## src/rtl/lsu_mem_arbiter.sv

```systemverilog
// Arbitrates the LSU's single cache-controller port between speculative loads (LDQ) and
// committed stores (SDQ); one request in flight, load data returned as a ROB writeback.
module lsu_mem_arbiter #(
  parameter int XLEN         = 32,
  parameter int ROB_IDX_W    = 5,
  parameter int STARVE_LIMIT = 4
) (
  input  logic                 clk_i,
  input  logic                 rst_ni,
  input  logic                 flush_i,
  input  logic                 ldq_issue_vld_i,
  input  logic [XLEN-1:0]      ldq_issue_addr_i,
  input  logic [ROB_IDX_W-1:0] ldq_issue_rob_i,
  output logic                 ldq_issue_en_o,
  input  logic                 sdq_issue_vld_i,
  input  logic [XLEN-1:0]      sdq_issue_addr_i,
  input  logic [XLEN-1:0]      sdq_issue_data_i,
  input  logic                 sdq_full_i,
  output logic                 sdq_issue_en_o,
  output logic                 cc_req_vld_o,
  output logic                 cc_req_wr_rd_o,
  output logic [XLEN-1:0]      cc_req_addr_o,
  output logic [XLEN-1:0]      cc_req_data_o,
  output logic [ROB_IDX_W-1:0] cc_req_rob_o,
  input  logic                 cc_stall_i,
  input  logic                 cc_ld_vld_i,
  input  logic [XLEN-1:0]      cc_ld_data_i,
  output logic                 wb_vld_o,
  output logic [ROB_IDX_W-1:0] wb_rob_o,
  output logic [XLEN-1:0]      wb_data_o,
  output logic                 busy_o
);

  localparam int CNT_W = $clog2(STARVE_LIMIT + 1);
  localparam logic [CNT_W-1:0] STARVE_MAX = CNT_W'(STARVE_LIMIT);

  typedef enum logic [1:0] {IDLE, REQ, WAIT_LD, DRAIN} state_t;

  state_t                 state_reg, state_next;
  logic [CNT_W-1:0]       starve_cnt_reg, starve_cnt_next;
  logic                   req_wr_reg;
  logic [XLEN-1:0]        req_addr_reg, req_data_reg;
  logic [ROB_IDX_W-1:0]   req_rob_reg;
  logic                   wb_vld_reg, wb_vld_next;
  logic [ROB_IDX_W-1:0]   wb_rob_reg;
  logic [XLEN-1:0]        wb_data_reg;

  logic starved, load_ok, store_win, grant_st, grant_ld, accept;

  // A flushed load is treated as absent, so a pending store can take the slot.
  assign starved   = (starve_cnt_reg == STARVE_MAX);
  assign load_ok   = ldq_issue_vld_i && !flush_i;
  assign store_win = sdq_issue_vld_i && (!load_ok || sdq_full_i || starved);
  assign grant_st  = (state_reg == IDLE) && store_win;
  assign grant_ld  = (state_reg == IDLE) && !store_win && load_ok;

  assign ldq_issue_en_o = grant_ld && rst_ni;
  assign sdq_issue_en_o = grant_st && rst_ni;

  assign cc_req_vld_o   = (state_reg == REQ) && !(flush_i && !req_wr_reg);
  assign accept         = cc_req_vld_o && !cc_stall_i;
  assign cc_req_wr_rd_o = cc_req_vld_o && req_wr_reg;
  assign cc_req_addr_o  = cc_req_vld_o ? req_addr_reg : '0;
  assign cc_req_data_o  = cc_req_vld_o ? req_data_reg : '0;
  assign cc_req_rob_o   = cc_req_vld_o ? req_rob_reg  : '0;

  // A flush coinciding with the writeback pulse kills it.
  assign wb_vld_o  = wb_vld_reg && !flush_i;
  assign wb_rob_o  = wb_vld_o ? wb_rob_reg  : '0;
  assign wb_data_o = wb_vld_o ? wb_data_reg : '0;
  assign busy_o    = (state_reg != IDLE);

  always_comb begin
    state_next      = state_reg;
    starve_cnt_next = starve_cnt_reg;
    wb_vld_next     = 1'b0;
    case (state_reg)
      IDLE: begin
        if (grant_st) begin
          state_next      = REQ;
          starve_cnt_next = '0;
        end else if (grant_ld) begin
          state_next = REQ;
          if (sdq_issue_vld_i && !starved) starve_cnt_next = starve_cnt_reg + CNT_W'(1);
        end
      end
      REQ: begin
        if (!req_wr_reg && flush_i) state_next = IDLE;
        else if (accept)            state_next = req_wr_reg ? IDLE : WAIT_LD;
      end
      WAIT_LD: begin
        if (cc_ld_vld_i) begin
          state_next  = IDLE;
          wb_vld_next = !flush_i;
        end else if (flush_i) begin
          state_next = DRAIN;
        end
      end
      DRAIN: begin
        if (cc_ld_vld_i) state_next = IDLE;
      end
      default: state_next = IDLE;
    endcase
  end

  always_ff @(posedge clk_i or negedge rst_ni) begin
    if (!rst_ni) begin
      state_reg      <= IDLE;
      starve_cnt_reg <= '0;
      req_wr_reg     <= 1'b0;
      req_addr_reg   <= '0;
      req_data_reg   <= '0;
      req_rob_reg    <= '0;
      wb_vld_reg     <= 1'b0;
      wb_rob_reg     <= '0;
      wb_data_reg    <= '0;
    end else begin
      state_reg      <= state_next;
      starve_cnt_reg <= starve_cnt_next;
      wb_vld_reg     <= wb_vld_next;
      if (grant_st) begin
        req_wr_reg   <= 1'b1;
        req_addr_reg <= sdq_issue_addr_i;
        req_data_reg <= sdq_issue_data_i;
        req_rob_reg  <= '0;
      end else if (grant_ld) begin
        req_wr_reg   <= 1'b0;
        req_addr_reg <= ldq_issue_addr_i;
        req_data_reg <= '0;
        req_rob_reg  <= ldq_issue_rob_i;
      end
      if (wb_vld_next) begin
        wb_rob_reg  <= req_rob_reg;
        wb_data_reg <= cc_ld_data_i;
      end
    end
  end

endmodule

```

## config.mk

```make
export PLATFORM = ihp-sg13g2
export DESIGN_NAME = lsu_mem_arbiter
export DESIGN_NICKNAME = d
export VERILOG_FILES = /design/src/rtl/lsu_mem_arbiter.sv
export SDC_FILE = /design/constraint.sdc
export NUM_CORES = 1
export LEC_CHECK = 0
export ABC_CLOCK_PERIOD_IN_PS = 2400
export BUFFER_PORTS_ARGS = -buffer_cell sg13g2_buf_2
export CORE_AREA = 35 35 183 186
export CTS_BUF_LIST = sg13g2_buf_8 sg13g2_buf_16
export CTS_CLUSTER_SIZE = 4
export DETAILED_ROUTE_END_ITERATION = 8
export DIE_AREA = 0 0 218 221
export GPL_ROUTABILITY_DRIVEN = 1
export PLACE_DENSITY = 0.78
export SYNTH_ARGS = -nofsm -noshare
export SYNTH_HDL_FRONTEND = slang
export SYNTH_SLANG_ARGS = --single-unit
```

## constraint.sdc

```tcl
create_clock -name clk_i -period 2.4 [get_ports clk_i]
set_input_delay 0.24 -clock clk_i [delete_from_list [all_inputs] [get_ports clk_i]]
set_output_delay 0.24 -clock clk_i [all_outputs]
set_load 0.1 [all_outputs]
```

==> flow_metrics.tcl, run 1 <==
set metrics [dict create \
    grt_pass1_wl_um 41250 \
    cpPeakStageDelay_ns 0.33 \
    finClkSkew_ns 0.008181 \
    vias 5148 \
    metal2_length_um 13930 \
    setup_viol 0 \
    synth_area_sq_mm 0.01013 \
    grtUsageTotal 0.07839 \
    rsz0062_at_grt "no" \
    ant_nets 0 \
    ctsHoldBuffers 0 \
    layout_min_cycle_time_ns 2.077 \
    crit_arrival_ns 1.84 \
    final_nets 1072 \
    synth_cell_types 27 \
    max_slew_margin 0.7648 \
    syn_nets 732 \
    slowest_stage "a21oi_1" \
    insertion_delay_ns 0.36 \
    r2r_slack_ns 0.91 \
    yosysSeqAreaShare 0.5465 \
    maxCapViolations 0 \
    routed-wl-metal3_um 14800 \
    cts.path.max_buffers 3 \
    start_util 0.4649 \
    grt.overflow.total 0 \
    synth_top_cell_area_share 0.5465 \
    diodes 0 \
    core_region_area_sq_mm 0.02179 \
    violations "max-fanout violations" \
    slew_violations 0 \
    critical_path_class "flip-flop to output port" \
    finalWirelength_um 29080 \
    h-tree-depth 5 \
    synth_area_leaders "dfrbpq_1 55%, and2_1 9.8%, mux2_1 6.6%" \
    place_congestion 0.6086 \
    synth_cells 591 \
    cts_tree "built" \
    power.leakage_nw 596.4 \
    dr.pass1.iters 4 \
    drv_fanout 1 \
    cts.reportedPaths.clkPinSlew_ns 0.02 \
    io_buffers 252 \
    status "finished, violations left" \
    ys.flop_type "dfrbpq_1" \
    hold_violations 0 \
    layout_commonest_cell "buf_2" \
    dr_wl_metal4_um 357 \
    hp-class "input pin to flip-flop" \
    die_w_um 218 \
    irDropWorstVdd_uv 7392 \
    worst-path-max-fanout 8 \
    drive_above_1_share 0.3485 \
    worst_setup_path_start_kind "flip-flop" \
    wl_per_cell_um 30.81 \
    crit_family "buffers and inverters" \
    crit_chain "nand2b_1 > a21oi_1 > buf_8 > buf_4 > buf_1 > buf_1 > and2_1 > buf_2" \
    fmax_ghz 0.4815 \
    worst_slew_pin_slew_ns 0.5898 \
    post_cts_resized 0 \
    syn2layout_area_growth_pct 39.61 \
    design_area_sq_mm 0.01415 \
    syn_area_per_cell_sq_um 17.14 \
    synth-seq-cells 113 \
    clock-sinks 113 \
    finalSetupTns_ns 0 \
    dp.final_hpwl_um 24140 \
    cpMostUsedCell "buf_1" \
    first_iter_violations 246 \
    tap_cells 0 \
    grt_pass1_vias 5312 \
    layout_common_cells "257 x buf_2, 113 x dfrbpq_1, 109 x and2_1" \
    end_kind "output port" \
    path_buf_inv 5 \
    grt_max_degree 17 \
    antenna_found_initial 0 \
    placed_cell_area_sq_mm 0.01256 \
    cts_buffers 49 \
    fillers 1080 \
    drc 0 \
    die_area_sq_mm 0.04818 \
    placementRows 39 \
    required_ns 2.16 \
    io_pins 253 \
    die_y_um 221 \
    powerDensity_mw_per_mm2 711.6 \
    cts_setup_buffers 0 \
    ys_warn_count 1 \
    fin_crit_sh 0.8653 \
    root_buffer "buf_8" \
    yosys.area.top_type "dfrbpq_1" \
    routed_via_density 5.453 \
]
[cell families after synthesis]
family          count (synthesis)  synth area share
compound gates                123            0.1249
buf+inv                       112           0.08776
flops                         113            0.5465
mux                            37           0.06627
simple gates                  206            0.1746
[layer usage]
layer | global-route usage | up-vias | share of wire
Metal5 | 0 | - | 0
Metal4 | 0 | 0 | 0.012
Metal3 | 0.1449 | 65 | 0.51
Metal2 | 0.1708 | 2374 | 0.48
Metal1 | - | 2709 | -
[worst register-to-register path, delay by kind of cell, from the launching register on]
kind,cells,stage delay (ns)
AO/OA/AOI/OAI,2,0.57
buffers and inverters,1,0.28
flip-flops,1,0.22
AND/OR/NAND/NOR,3,0.28
[synth_stat cells (3+ instances only)]
| master | number |
|---|---|
| dfrbpq_1 | 113 |
| and2_1 | 109 |
| nand2_1 | 72 |
| inv_1 | 68 |
| o21ai_1 | 43 |
| a22oi_1 | 37 |
| mux2_1 | 37 |
| a21oi_1 | 25 |
| buf_1 | 15 |
| buf_2 | 14 |
| a21oi_2 | 10 |
| a21o_1 | 8 |
| buf_8 | 8 |
| buf_4 | 6 |
| nor2_1 | 5 |
| nand2b_1 | 3 |
| nor2_2 | 3 |
| nor3_1 | 3 |
| nor4_1 | 3 |
[power breakdown]
part | total [W] | switching, W | internal (W)
clock network | 0.00273 | 0.000745 | 0.00199
registers | 0.00396 | 0.000276 | 0.00368
logic | 0.00337 | 0.00246 | 0.000916
total | 0.0101 | 0.00348 | 0.00659
[per-stage QoR]
step / setup WS [ns] / hold slack, ns / total power [W] / std cells / util
6_report: 0.3232 / 0.05008 / 0.01007 / 944 / 0.6490
5_1_grt: 0.1263 / 0.01993 / 0.01049 / 944 / 0.6490
4_1_cts: 0.2626 / 0.02935 / 0.01012 / 944 / 0.6490
3_5_place_dp: 0.6411 / 0.2748 / 0.007355 / 880 / 0.5763
3_3_place_gp: 0.7471 / 0.2700 / 0.007302 / 878 / 0.5756
2_1_floorplan: 0.7627 / 0.2616 / 0.006508 / 591 / -
[area by class of cell]
cell class                 count  area (sq um)  area share
clock buffer                  49          1504      0.1063
clock inverter                15         81.65    0.005772
inverter                      69         377.4     0.02668
multi-input combinational    366          3707      0.2621
sequential                   113          5536      0.3914
timing repair buffer         332          2939      0.2078
[worst paths after layout]
check | startpoint | endpoint | cells past startpoint
setup / recovery | state_reg[1] | cc_req_data_o[19] | 8
hold / removal | sdq_issue_data_i[21] | req_data_reg[21] | 3
setup reg to reg | starve_cnt_reg[0] | req_addr_reg[4] | 6
hold reg to reg | req_data_reg[12] | req_data_reg[12] | 2
max in group asynchronous | rst_ni | wb_data_reg[13] | 5
min in group asynchronous | rst_ni | req_data_reg[11] | 1
(Power assumes the default switching activity.)
==> run 2, diff against run 1 <==
Settings changed: CORE_AREA 35 35 183 186 to 35 35 179 182, DIE_AREA 0 0 218 221 to 0 0 214 217, PLACE_DENSITY 0.78 to 0.81.
==> run 2 against run 1 <==
Net effect: the run still ends with max-fanout violations unresolved; worst hold slack improved by 0.0019 ns; critical path type unchanged; register-to-register slack improved by 0.03 ns; via count shrank 1.7%; highest routed layer unchanged; sequential power is essentially flat; clock skew shrank 0.0027 ns; die area down 3.6%.
==> flow_metrics.tcl, run 2 (synthesis gave the netlist of run 1 again) <==
set metrics [dict create \
    layout_commonest_cell "buf_2" \
    finalWirelength_um 29620 \
    placed_cells 875 \
    post_cts_resized 0 \
    h-tree-depth 5 \
    tap_cells 0 \
    placementRows 38 \
    first_iter_violations 175 \
    ff_latch_area_sq_mm 0.005536 \
    hold_violations 0 \
    slowest_stage "a21oi_1" \
    setup_viol 0 \
    dp.final_hpwl_um 24200 \
    fmax_ghz 0.4948 \
    fin_crit_sh 0.8421 \
    fillers 1003 \
    cts_setup_buffers 0 \
    grt_max_degree 17 \
    final_cells 939 \
    finalSetupTns_ns 0 \
    maxCapViolations 0 \
    root_buffer "buf_8" \
    finClkSkew_ns 0.005455 \
    combPwrFrac 0.329 \
    syn2layout_area_growth_pct 38.59 \
    grt_pass1_vias 5318 \
    final_nets 1067 \
    ctsHoldBuffers 0 \
    vias 5061 \
    switching_share 0.3496 \
    crit_arrival_ns 1.78 \
    antenna_found_initial 0 \
    die_area_sq_mm 0.04644 \
    final_util 0.6811 \
    start_util 0.4915 \
    io_buffers 252 \
    drive_above_1_share 0.3429 \
    violations "max-fanout violations" \
    layout_common_cells "255 x buf_2, 113 x dfrbpq_1, 109 x and2_1" \
    grt_pass1_wl_um 41850 \
    diodes 0 \
    core_region_area_sq_mm 0.02062 \
    worst-path-max-fanout 8 \
    insertion_delay_ns 0.36 \
    grtUsageTotal 0.08164 \
    dr.pass1.iters 4 \
    die_w_um 214 \
    slew_violations 0 \
    place_congestion 0.6211 \
    powerDensity_mw_per_mm2 716.4 \
    crit_chain "nand2b_1 > a21oi_1 > buf_1 > buf_2 > buf_1 > and2_1 > buf_2" \
    p_switching_w 0.003517 \
    rsz0062_at_grt "no" \
    multi_input_area_sq_mm 0.003707 \
    p_int_w 0.006542 \
    worst_setup_path_start_kind "flip-flop" \
    status "finished, violations left" \
    clkPwrFrac 0.275 \
    wl_per_cell_um 31.54 \
    io_pins 253 \
    power.leakage_nw 527.5 \
    cts_buffers 49 \
    cts_tree "built" \
    ant_nets 0 \
    p_seq_frac 0.396 \
    cpPeakStageDelay_ns 0.30 \
    hp-class "input pin to flip-flop" \
    clock-sinks 113 \
    irDropWorstVdd_uv 8766 \
    die_y_um 217 \
    routed_via_density 5.390 \
    layout_min_cycle_time_ns 2.021 \
    whs_ns 0.05198 \
    cts.path.max_buffers 3 \
    required_ns 2.16 \
    worst_slew_pin_slew_ns 0.4914 \
    drv_fanout 1 \
    drc 0 \
    grt.overflow.total 0 \
    max_slew_margin 0.8040 \
    end_kind "output port" \
    critical_path_class "flip-flop to output port" \
    cts.reportedPaths.clkPinSlew_ns 0.02 \
]
[run 2: cell count changes in the layout (fill, tap and decap cells not counted)]
cell	previous run	this run
buf_1	70	72
buf_4	2	0
buf_8	36	33
buf_2	257	255
[run 2: power groups by stage]
| stage | Clock, W | Sequential (W) | Combinational, W |
|---|---|---|---|
| after floorplan | 0 | 0.00388 | 0.00263 |
| after global placement | 0 | 0.00399 | 0.00326 |
| after detailed placement | 0 | 0.00399 | 0.00331 |
| after CTS | 0.00279 | 0.00399 | 0.00333 |
| after global routing | 0.00289 | 0.00405 | 0.00352 |
| final | 0.00277 | 0.00398 | 0.00331 |
[run 2: final cells by class]
| type | count | share of cell area |
|---|---|---|
| flip-flops and latches | 113 | 0.3942 |
| multi-input cells | 366 | 0.2640 |
| repair buffers | 327 | 0.2020 |
| clock buffers | 49 | 0.1071 |
| inverters | 69 | 0.02688 |
| clock inverters | 15 | 0.005815 |
[run 2: routing by layer]
metal / up-vias / track usage / wire [um] / share of wire
Metal1: 2693 / - / - / -
Metal4: 0 / 0 / 391 / 0.013
Metal2: 2307 / 0.1787 / 14230 / 0.48
Metal5: - / 0 / 0 / 0
Metal3: 61 / 0.1498 / 14990 / 0.51
[run 2: path summary, 6_finish.rpt]
path | start | cells after the start | endpoint | slack (ns)
worst min register to register | req_data_reg[26] | 2 | req_data_reg[26] | 0.28
min in group asynchronous | rst_ni | 1 | req_data_reg[27] | 0.13
worst max-delay path | state_reg[0] | 7 | cc_req_data_o[13] | 0.38
worst min-delay path | ldq_issue_addr_i[5] | 3 | req_addr_reg[5] | 0.05
worst max register to register | starve_cnt_reg[0] | 8 | req_addr_reg[14] | 0.94
max in group asynchronous | rst_ni | 5 | req_addr_reg[9] | 1.44
[run 2: worst max-delay path: cells and delay by family (launching register included)]
family | cells | cell delay (ns)
buf+inv | 4 | 0.69
compound gates | 1 | 0.30
flops | 1 | 0.24
simple gates | 2 | 0.20
[run 2: through the flow]
step | total power (W) | area (sq um) | setup WS [ns]
after floorplan | 0.006508 | 10130 | 0.7627
after global placement | 0.007246 | 12460 | 0.7332
after detailed placement | 0.007304 | 12460 | 0.6945
after CTS | 0.01011 | 14040 | 0.3209
after global routing | 0.01046 | 14040 | 0.1838
final | 0.01006 | 14040 | 0.3789
==> run 3, diff against run 2 <==
Settings changed: ABC_CLOCK_PERIOD_IN_PS 2400 to 1980.
Clock period 2.4 ns to 1.98 ns, I/O delays scaled along.
==> run 3 against run 2 <==
Net effect: the flow still finishes with violations (max-fanout violations); clock skew about the same; total power is 22% higher; non-clock buffer count increased by 27; clock power rose by 21%; die area unchanged; wire length is essentially flat; design area grew 2.6%; global-route usage is essentially flat; cell count increased by 2.9%; worst hold slack lost 0.033 ns; sequential share of layout area down 0.99 points; flip-flop and latch count is the same; critical endpoint is now cc_req_data_o[31].
==> flow_metrics.tcl, run 3 (synthesis gave the netlist of run 1 again) <==
set metrics [dict create \
    routed-wl-metal3_um 14920 \
    metal2_length_um 13970 \
    end_kind "output port" \
    clock-sinks 113 \
    irDropWorstVdd_uv 9934 \
    start_util 0.4915 \
    insertion_delay_ns 0.36 \
    antenna_found_initial 0 \
    power.leakage_nw 526.7 \
    die_area_sq_mm 0.04644 \
    switching_share 0.3477 \
    root_buffer "buf_8" \
    ant_nets 0 \
    worst_slew_pin_slew_ns 0.4258 \
    drc 0 \
    design_area_sq_mm 0.01440 \
    p_int_w 0.007976 \
    crit_chain "nand2b_1 > a21oi_2 > buf_2 > buf_1 > and2_1 > buf_2" \
    maxCapViolations 0 \
    slew_violations 0 \
    layout_commonest_cell "buf_2" \
    h-tree-depth 5 \
    p_switching_w 0.004252 \
    dr.pass1.iters 4 \
    final_nets 1094 \
    cpPeakStageDelay_ns 0.25 \
    io_pins 253 \
    grt_pass1_vias 5386 \
    whs_ns 0.01894 \
    finalWirelength_um 29640 \
    multi_input_area_sq_mm 0.003712 \
    status "finished, violations left" \
    setup_viol 0 \
    first_iter_violations 282 \
    io_buffers 252 \
    critical_path_class "flip-flop to output port" \
    hp-class "input pin to flip-flop" \
    slowest_stage "dfrbpq_1" \
    grt.overflow.total 0 \
    fin_crit_sh 0.9061 \
    grtUsageTotal 0.08129 \
    clkPwrFrac 0.273 \
    core_region_area_sq_mm 0.02062 \
    place_congestion 0.6174 \
    die_y_um 217 \
    routed_via_density 5.363 \
    required_ns 1.78 \
    finalSetupTns_ns 0 \
    drv_fanout 1 \
    placed_cell_area_sq_mm 0.01256 \
    ff_latch_area_sq_mm 0.005536 \
    grt_pass1_wl_um 41430 \
    vias 5181 \
    drive_above_1_share 0.3395 \
    violations "max-fanout violations" \
    layout_min_cycle_time_ns 1.794 \
    diodes 0 \
    placementRows 38 \
    powerDensity_mw_per_mm2 848.9 \
    worst_setup_path_start_kind "flip-flop" \
    fillers 904 \
    syn2layout_area_growth_pct 42.17 \
    final_util 0.6987 \
    p_seq_frac 0.394 \
    cts.reportedPaths.clkPinSlew_ns 0.02 \
    grt_max_degree 17 \
    fmax_ghz 0.5574 \
    worst-path-max-fanout 8 \
    cpMostUsedCell "buf_2" \
    wl_per_cell_um 30.69 \
    max_slew_margin 0.8302 \
    crit_arrival_ns 1.60 \
    cts.path.max_buffers 3 \
    layout_common_cells "257 x buf_2, 113 x dfrbpq_1, 109 x and2_1" \
    cts_buffers 49 \
    dp.final_hpwl_um 24130 \
    finClkSkew_ns 0.005831 \
    die_w_um 214 \
    dr_wl_metal4_um 743 \
    rsz0062_at_grt "no" \
    tap_cells 0 \
    hold_violations 0 \
    combPwrFrac 0.333 \
    cts_tree "built" \
]
[run 3: worst max-delay path, delay by kind of cell, from the launching register on]
kind | cells | cell delay [ns]
buf+inv | 3 | 0.56
simple gates | 2 | 0.27
flops | 1 | 0.25
compound gates | 1 | 0.16
[run 3: final timing paths]
check,startpoint,slack (ns),cells after the start,to
min in group asynchronous,rst_ni,0.06,1,req_data_reg[23]
setup / recovery,state_reg[0],0.19,6,cc_req_data_o[31]
hold / removal,ldq_issue_addr_i[4],0.02,3,req_addr_reg[4]
max in group asynchronous,rst_ni,1.14,5,wb_data_reg[14]
hold reg to reg,req_data_reg[30],0.28,2,req_data_reg[30]
setup reg to reg,starve_cnt_reg[0],0.52,7,req_addr_reg[16]
[run 3: metrics by stage]
stage,setup WS [ns],total power (W),cells
2_1_floorplan,0.3847,0.007888,591
3_3_place_gp,0.4290,0.008818,885
3_5_place_dp,0.3714,0.008870,885
4_1_cts,0.1057,0.01226,960
5_1_grt,0.03282,0.01271,966
6_report,0.1860,0.01223,966
[run 3: cell type report]
type,count,share of cell area
inverters,69,0.02620
clock buffers,49,0.1044
multi-input cells,366,0.2577
repair buffers,354,0.2217
flip-flops and latches,113,0.3843
clock inverters,15,0.005668
[run 3: timing repair]
| item | in CTS | in global routing |
|---|---|---|
| hold endpoints to repair | 11 | 3 |
| endpoints found under the setup margin | 17 | 2 |
| resized for setup | 1 | 0 |
| setup buffers | 0 | 3 |
| pin swaps | 0 | 0 |
| hold buffers | 11 | 3 |
[run 3: power by group through the flow]
stage          combinational (W)  sequential [W]  clock (W)
3_3_place_gp             0.00400         0.00482          0
6_report                 0.00407         0.00482    0.00334
2_1_floorplan            0.00319         0.00470          0
4_1_cts                  0.00408         0.00482    0.00336
5_1_grt                  0.00434         0.00489    0.00348
3_5_place_dp             0.00404         0.00483          0
[run 3: per-layer routing]
| layer | part of all wire | global-route usage |
|---|---|---|
| Metal5 | 0 | 0 |
| Metal2 | 0.47 | 0.1762 |
| Metal3 | 0.50 | 0.1500 |
| Metal4 | 0.025 | 0.0008283 |
